## src/rtl/zigbee_out_serializer_if.sv

```systemverilog
// Zigbee output serializer bus.
// Bundles the word handshake toward the serializer and the slice bus
// toward the output pads.
//   data_i  : 64-bit result word to transmit
//   valid_i : data_i is valid
//   ready_o : serializer can take a word this cycle
//   mux_o   : 18-bit slice currently on the pad bus
//   sel_o   : index of the slice on mux_o
//   frame_o : high while slice 0 of a frame is on mux_o
//   busy_o  : high while a frame is being sent
// Modports: master = word producer / pad consumer, slave = serializer.
interface zigbee_out_serializer_if;
  logic [63:0] data_i;
  logic        valid_i;
  logic        ready_o;
  logic [17:0] mux_o;
  logic [1:0]  sel_o;
  logic        frame_o;
  logic        busy_o;

  modport master (
    output data_i, valid_i,
    input  ready_o, mux_o, sel_o, frame_o, busy_o
  );

  modport slave (
    input  data_i, valid_i,
    output ready_o, mux_o, sel_o, frame_o, busy_o
  );
endinterface

```

## src/rtl/zigbee_out_serializer.sv

```systemverilog
// Zigbee output serializer.
// Takes a 64-bit word plus an 8-bit XOR checksum of its bytes and sends it
// over an 18-bit pad bus as four slices, each held for HOLD cycles:
//   slice 0 = data[17:0], slice 1 = data[35:18], slice 2 = data[53:36],
//   slice 3 = {chk, data[63:54]}.
// A new word can be taken in the last cycle of slice 3, giving gap-free
// back-to-back frames.
// Ports:
//   clk_i : clock, rising edge
//   rst_i : asynchronous active-high reset
//   bus   : serializer side of zigbee_out_serializer_if (see that file)
// Parameter:
//   HOLD  : cycles per slice, 1..255
module zigbee_out_serializer #(
  parameter int HOLD = 4
) (
  input  logic                         clk_i,
  input  logic                         rst_i,
  zigbee_out_serializer_if.slave       bus
);

  typedef enum logic {IDLE, SEND} state_t;

  localparam logic [7:0] LAST = 8'(HOLD - 1);

  state_t      state, state_nxt;
  logic [71:0] frame_q, frame_nxt;
  logic [1:0]  sel_q, sel_nxt;
  logic [7:0]  cnt_q, cnt_nxt;
  logic [17:0] mux_q, mux_nxt;
  logic        frm_q, frm_nxt;
  logic        ready;
  logic        accept;

  function automatic logic [7:0] checksum(input logic [63:0] d);
    logic [7:0] c;
    c = '0;
    for (int i = 0; i < 8; i++) c = c ^ d[8*i +: 8];
    return c;
  endfunction

  // The frame register is laid out as {chk, data}, so slice n is simply
  // bits [18n+17:18n].
  function automatic logic [17:0] slice(input logic [71:0] f, input logic [1:0] idx);
    logic [17:0] s;
    case (idx)
      2'd0:    s = f[17:0];
      2'd1:    s = f[35:18];
      2'd2:    s = f[53:36];
      default: s = f[71:54];
    endcase
    return s;
  endfunction

  assign ready  = (state == IDLE) ||
                  ((state == SEND) && (sel_q == 2'd3) && (cnt_q == LAST));
  assign accept = bus.valid_i && ready;

  always_ff @(posedge clk_i or posedge rst_i) begin
    if (rst_i) begin
      state   <= IDLE;
      frame_q <= '0;
      sel_q   <= '0;
      cnt_q   <= '0;
      mux_q   <= '0;
      frm_q   <= 1'b0;
    end else begin
      state   <= state_nxt;
      frame_q <= frame_nxt;
      sel_q   <= sel_nxt;
      cnt_q   <= cnt_nxt;
      mux_q   <= mux_nxt;
      frm_q   <= frm_nxt;
    end
  end

  // mux_o/sel_o/frame_o are computed one cycle ahead so the pad bus is
  // driven straight from flops.
  always_comb begin
    state_nxt = state;
    frame_nxt = frame_q;
    sel_nxt   = sel_q;
    cnt_nxt   = cnt_q;
    mux_nxt   = mux_q;
    frm_nxt   = frm_q;
    case (state)
      IDLE: begin
        if (accept) begin
          state_nxt = SEND;
          frame_nxt = {checksum(bus.data_i), bus.data_i};
          sel_nxt   = 2'd0;
          cnt_nxt   = '0;
          mux_nxt   = bus.data_i[17:0];
          frm_nxt   = 1'b1;
        end
      end
      SEND: begin
        if (cnt_q == LAST) begin
          if (sel_q == 2'd3) begin
            if (accept) begin
              frame_nxt = {checksum(bus.data_i), bus.data_i};
              sel_nxt   = 2'd0;
              cnt_nxt   = '0;
              mux_nxt   = bus.data_i[17:0];
              frm_nxt   = 1'b1;
            end else begin
              state_nxt = IDLE;
              sel_nxt   = 2'd0;
              cnt_nxt   = '0;
              mux_nxt   = '0;
              frm_nxt   = 1'b0;
            end
          end else begin
            sel_nxt = sel_q + 2'd1;
            cnt_nxt = '0;
            mux_nxt = slice(frame_q, sel_q + 2'd1);
            frm_nxt = 1'b0;
          end
        end else begin
          cnt_nxt = cnt_q + 8'd1;
        end
      end
      default: state_nxt = IDLE;
    endcase
  end

  assign bus.ready_o = ready;
  assign bus.busy_o  = (state == SEND);
  assign bus.mux_o   = mux_q;
  assign bus.sel_o   = sel_q;
  assign bus.frame_o = frm_q;

endmodule

```

## src/flat_wrapper.sv

```systemverilog
// flat-port wrapper written by rule: the top's interface ports become plain ports
module zigbee_out_serializer_flat 
#(
  parameter int HOLD = 4
)
  (clk_i, rst_i, bus_data_i, bus_valid_i, bus_ready_o, bus_mux_o, bus_sel_o, bus_frame_o, bus_busy_o);
  zigbee_out_serializer_if bus_i ();
  input  logic clk_i;
  input  logic rst_i;
  input wire logic [$bits(bus_i.data_i)-1:0] bus_data_i;
  input wire logic [$bits(bus_i.valid_i)-1:0] bus_valid_i;
  output wire logic [$bits(bus_i.ready_o)-1:0] bus_ready_o;
  output wire logic [$bits(bus_i.mux_o)-1:0] bus_mux_o;
  output wire logic [$bits(bus_i.sel_o)-1:0] bus_sel_o;
  output wire logic [$bits(bus_i.frame_o)-1:0] bus_frame_o;
  output wire logic [$bits(bus_i.busy_o)-1:0] bus_busy_o;
  assign bus_i.data_i = bus_data_i;
  assign bus_i.valid_i = bus_valid_i;
  assign bus_ready_o = bus_i.ready_o;
  assign bus_mux_o = bus_i.mux_o;
  assign bus_sel_o = bus_i.sel_o;
  assign bus_frame_o = bus_i.frame_o;
  assign bus_busy_o = bus_i.busy_o;
  zigbee_out_serializer #(.HOLD(HOLD)) u_core (.clk_i(clk_i), .rst_i(rst_i), .bus(bus_i));
endmodule
```

## config.mk

```make
export PLATFORM = ihp-sg13g2
export DESIGN_NAME = zigbee_out_serializer_flat
export DESIGN_NICKNAME = d
export VERILOG_FILES = /design/src/rtl/zigbee_out_serializer_if.sv /design/src/rtl/zigbee_out_serializer.sv /design/src/flat_wrapper.sv
export SDC_FILE = /design/constraint.sdc
export NUM_CORES = 1
export LEC_CHECK = 0
export BUFFER_PORTS_ARGS = -buffer_cell sg13g2_buf_2
export CAP_MARGIN = 20
export CORE_ASPECT_RATIO = 0.9
export CORE_UTILIZATION = 50
export CTS_CLUSTER_DIAMETER = 40
export DETAILED_ROUTE_END_ITERATION = 10
export PLACE_DENSITY_LB_ADDON = 0.1
export SLEW_MARGIN = 40
export SYNTH_ARGS = -nofsm -noshare
export SYNTH_HDL_FRONTEND = slang
export SYNTH_SLANG_ARGS = --single-unit
```

## constraint.sdc

```tcl
create_clock -name clk_i -period 2.5 [get_ports clk_i]
set_input_delay 0.25 -clock clk_i [delete_from_list [all_inputs] [get_ports clk_i]]
set_output_delay 0.25 -clock clk_i [all_outputs]
set_load 0.02 [all_outputs]
```

==> run metrics, run 1 <==
Layout Area Growth over Synthesis=11.6%; count of cell types in the netlist=29; register area=4120 um2; Tap Cells=0; slew of the pin with the lowest slew margin=358 ps; Slew Viols, Final=0; Final TNS setup=0 ps; min-delay worst type=input pin to register; row cnt=31; xor-xnor portion of the synthesized cell area=10.1%; most frequent cells in the layout=buf_2, mux2_1, dfrbpq_1, xnor2_1, inv_1; Die Wd=around 170 um; clock slew at reported path FFs=30 ps; RePlAce Congestion=0.522; status=complete, but fails checks; share of the synthesized area in the top cell type=between 40% and 50%; core area=about 16000 um2; non-filler instance count after layout=~520; Max Cap Viol=0; Final Hold Vio Count=0; post-CTS sizing=0; CP most frequent cell=nand2_1; VDD IR max=0.00810 V; cts hold-fix bufs=0; antenna fix cells=0; share of cells above drive strength 1=between 20 and 25%; antenna viol nets, final=0; placed insts=487; Setup Viol. Count Final=0; post-route cell area=9260 um2; H-Tree Depth=4; crit path launch type=register; Final nets=573; total CTS buffers=17; Total Routing Usage GR=slightly below 8%; Fmax=about 0.63 GHz; area of the die=between 20000 and 30000 um2; synthesized instance count=a little under 400; IO Count=90; fraction of synthesized area in multiplexers=between 10% and 20%; period utilization=about 64%; RSZ-0062 raised after global routing=no; post-layout util=58.4%; post-synthesis compound-gate area fraction=approximately 6.7%; Crit path arrival time=1340 ps; largest net degree at the start of global routing=17; Die Height=roughly 160 um; setup repair bufs after CTS=0; syn nets=around 450; failing checks=max-fanout violations; Power Dens Cells=506 nW/um2; largest family of logic cells by synthesized area=multiplexers; Initial Utilization=between 50 and 60%; yosys warns=1; DP Area=just under 9000 um2; Layout fillers=around 840; clk sinks=84; drt pass-1 iters=4; vias=between 3000 and 4000; Seq/Total Area, Yosys=49.6%; clk_skew=roughly 6.5 ps; vias per cell=5.85; Metal3 wire len=around 7.4 mm; crit path capture type=output port; DRT Metal2 WL=7.60 mm; worst setup path class=register to output port; crit-path max cell delay=approximately 300 ps; drt wl/cell=about 30 um; hpwl dp=~12 mm; max-fanout violation count=1; number of global-route vias before repair=roughly 3400; Leak=around 470 nW; Simple-Gate Fraction of Synth Area=under 10%; synthesized flop and latch total=84; Max clock buf depth=2; Worst-Skew Late Latency=340 ps; Netlist Area Pre-Place=8300 um2; post-place setup slack=a little under 1000 ps; slew margin rel.=a little under nine tenths; # port buffers=89; CP Cell Sequence=or4_2 -> nor4_1 -> nand2_1 -> nand2_1 -> buf_2; final wirelength=between 15 and 20 mm; commonest non-fill, non-tap cell in the layout=buf_2; initial antenna violation count=0; Syn Area/Cell=about 21 um2; DRC=0; hold_ws=101 ps; Tmin final=1590 ps; area of the multi-input gates=between 3000 and 4000 um2; crit-path max FO=5; clk root buf=buf_4; DRT iter0 DRCs=around 170; first-pass GRT wire length=23.0 mm; CP max-delay cell=or4_2; GRT overflow=0; Metal4 wire len=approximately 140 um; Overall Power=4.69 mW; CTS tree=built; cell taking the most area after synthesis=dfrbpq_1; largest cells by area after synthesis=dfrbpq_1, mux2_1, xnor2_1; setup ws final=just over 900 ps; Crit path required time=between 2000 and 2500 ps
-- routing by layer --
| layer | vias to the layer above | share of wire [%] | global-route usage [%] |
|---|---|---|---|
| Metal5 | - | 0 | 0 |
| Metal4 | 0 | 0.95 | 0 |
| Metal3 | 32 | 49 | 13.6 |
| Metal2 | 1349 | 50 | 17.9 |
| Metal1 | 1640 | - | - |
-- cells by family after synthesis --
kind of cell | count (synthesis)
AO/OA/AOI/OAI | 56
XOR/XNOR | 58
buffers and inverters | 50
flip-flops | 84
multiplexers | 90
AND/OR/NAND/NOR | 49
-- registers in the layout (all words and copies together), names as in the netlist --
signal              cells
u_core.bus.busy_o       1
u_core.bus.mux_o       18
u_core.bus.sel_o        2
u_core.cnt_q            8
u_core.frame_q         54
u_core.bus.frame_o      1
-- synthesized netlist by cell type --
cell / n
inv_1: 24
o21ai_1: 28
nor2b_1: 1
nand3_1: 4
nand2b_1: 2
nor4_1: 1
and3_1: 1
a22oi_1: 19
xnor2_1: 50
buf_16: 6
or4_2: 1
buf_1: 9
nor3_1: 1
nand4_1: 1
a21oi_1: 5
buf_8: 9
and4_2: 1
and4_1: 1
mux2_2: 3
nor4_2: 1
nand3b_1: 2
buf_4: 2
mux2_1: 87
dfrbpq_1: 84
a21o_1: 4
xor2_1: 8
nand2_1: 26
nor2_1: 5
nor3_2: 1
-- worst max-delay path, delay by kind of cell (launching register included) --
family | cells | cell delay (ps)
buffers and inverters | 1 | 100
flip-flops | 1 | 210
AND/OR/NAND/NOR | 4 | 700
-- final cells by class --
class | count | area share, %
clock buffers | 17 | 4.23
clock inverters | 12 | 0.705
inverters | 24 | 1.41
multi-input cells | 253 | 37.6
flip-flops and latches | 84 | 44.4
repair buffers | 126 | 11.7
-- path summary, 6_finish.rpt --
kind	to	cells after the start	startpoint	slack, ps
min in group asynchronous	u_core.frame_q[59]	2	rst_i	180
hold / removal	u_core.bus.mux_o[7]	3	bus_data_i[7]	100
max in group asynchronous	u_core.frame_q[18]	5	rst_i	1580
hold reg to reg	u_core.bus.frame_o	2	u_core.bus.frame_o	310
setup reg to reg	u_core.frame_q[31]	7	u_core.cnt_q[5]	940
setup / recovery	bus_ready_o	5	u_core.cnt_q[5]	910
-- report_power, final --
group / total (mW) / internal [mW] / switching, mW
logic: 1.10 / 0.589 / 0.506
clock network: 0.858 / 0.497 / 0.361
registers: 2.74 / 2.51 / 0.226
No activity file was read; power rests on OpenSTA's default activity.
==> run 2, diff against run 1 <==
==> constraint.sdc (replaced) <==
create_clock -name clk_i -period 1.5 [get_ports clk_i]
set_input_delay 0.15 -clock clk_i [delete_from_list [all_inputs] [get_ports clk_i]]
set_output_delay 0.15 -clock clk_i [all_outputs]
set_load 0.02 [all_outputs]
==> run 2 against run 1 <==
Compared with the run above:
- highest routed layer unchanged
- sequential cell count unchanged
- the flow still finishes with violations (max-fanout violations)
- clock skew down 1.4 ps
- first-iteration DRC count up 7.1%
- combinational power up 76%
- wire length up 3.2%
- clock power up 66%
- core utilization up 5.1 points
- critical endpoint unchanged
- power up 69%
- setup slack worse by 850 ps
- register-to-register slack worse by 840 ps
==> run metrics, run 2 (synthesized netlist as in run 1, its figures left out) <==
status=complete, but fails checks; failing checks=max-fanout violations; DRC=0; CTS tree=built; max-fanout violation count=1; vias per cell=~5.7; Max Cap Viol=0; Biggest register=u_core.frame_q; slew of the pin with the lowest slew margin=approximately 270 ps; Largest register FFs=54; Final Hold Vio Count=0; Max clock buf depth=2; H-Tree Depth=4; initial antenna violation count=0; DP Area=about 8900 um2; Hold Crit Start=bus_data_i[40]; Die Wd=171 um; commonest non-fill, non-tap cell in the layout=buf_2; Leak=437 nW; worst reg-to-reg path cell count=8; antenna fix cells=0; min-delay worst type=input pin to register; total CTS buffers=17; worst r2r src=u_core.cnt_q[0]; row cnt=31; Total Routing Usage GR=a little under 8%; Fmax=0.693 GHz; VDD IR max=between 0.007 and 0.008 V; core area=15900 um2; drt pass-1 iters=4; slew margin rel.=between 80% and 90%; crit path launch type=register; r2r endpoint=u_core.frame_q[58]; Worst-Skew Late Latency=~340 ps; Die Height=roughly 160 um; largest net degree at the start of global routing=17; clock slew at reported path FFs=40 ps; crit-path max FO=5; worst setup path end=bus_ready_o; period utilization=96.2%; clk sinks=84; hold_ws=between 20 and 25 ps; post-route cell area=10100 um2; Slew Viols, Final=0; GRT overflow=0; Tmin final=1440 ps; vias=around 3200; drt wl/cell=approximately 27 um; Tap Cells=0; Power Dens Cells=approximately 790 nW/um2; most frequent cells in the layout=buf_2, mux2_1, dfrbpq_1, xnor2_1, dlygate4sd3_1; clk_skew=between 5 and 6 ps; RePlAce Congestion=just over 0.5; Final nets=between 600 and 700; share of cells above drive strength 1=22.0%; Layout fillers=783; antenna viol nets, final=0; hpwl dp=around 12 mm; # port buffers=between 80 and 90; DRT iter0 DRCs=~180; Crit path arrival time=between 1000 and 1500 ps; crit path capture type=output port; area of the die=~27000 um2; Initial Utilization=52.4%; Layout Area Growth over Synthesis=21.4%; number of global-route vias before repair=~3500; Setup Viol. Count Final=0; clk root buf=buf_4; Crit path required time=~1400 ps; first-pass GRT wire length=about 24 mm; worst setup path class=register to output port; worst reg2reg setup slack=around 100 ps; final wirelength=15.6 mm; IO Count=90; CP startpoint=u_core.cnt_q[5]
[run 2: cell types whose count changed in the layout (fill, tap and decap cells not counted), sizes merged]
cell,before,now
dlygate4sd3,0,42
buf,143,154
[run 2: metrics by stage]
step	setup TNS, ps	utilization (%)	cells	total power [mW]	setup slack [ps]
after detailed placement	0	56.0	494	6.45	143
final	0	63.5	569	7.93	57.4
after global placement	0	56.0	494	6.41	176
after floorplan	0	-	387	5.92	318
after global routing	-43.5	63.5	569	8.32	-43.5
after CTS	0	60.1	534	7.89	1.24
[run 2: cell type report]
type                            instances  area [um2]  area share (%)
Clock buffer                           17         392            3.89
Clock inverter                         12        65.3           0.648
Inverter                               24         132            1.31
Multi-Input combinational cell        253        3490            34.7
Sequential cell                        84        4120            40.8
Timing Repair Buffer                  179        1880            18.6
[run 2: worst max-delay path, cell delays in order (launching register included)]
cell and delay (ps):
dfrbpq_1 210, or4_2 300, nor4_2 180, nand2_2 110
nand2_1 50, buf_2 100
[run 2: report_power, final]
| part | internal, mW | switching (mW) |
|---|---|---|
| combinational | 1.07 | 0.866 |
| clock | 0.828 | 0.592 |
| sequential | 4.19 | 0.388 |
| total | 6.08 | 1.85 |
[run 2: worst min path at each step]
stage / slack, ps / cells past startpoint / to
5_1_grt: -2 / 3 / u_core.bus.mux_o[1]
3_3_place_gp: 300 / 2 / u_core.bus.frame_o
6_report: 20 / 2 / u_core.frame_q[40]
2_1_floorplan: 260 / 2 / u_core.bus.mux_o[0]
3_5_place_dp: 300 / 2 / u_core.bus.frame_o
4_1_cts: 0.2 / 3 / u_core.bus.mux_o[17]
[run 2: metal layers]
metal | vias up | track usage (%) | wire, um
Metal5 | - | 0 | 0
Metal3 | 32 | 13.7 | 7300
Metal1 | 1742 | - | -
Metal4 | 0 | 0 | 159
Metal2 | 1473 | 18.4 | 8160
[run 2: repair_timing]
item / in CTS / in global routing
setup buffers: 0 / 4
pin swaps: 0 / 3
endpoints found under the hold margin: 11 / 31
endpoints found under the setup margin: 1 / 1
resized for setup: 1 / 2
hold buffers: 11 / 31
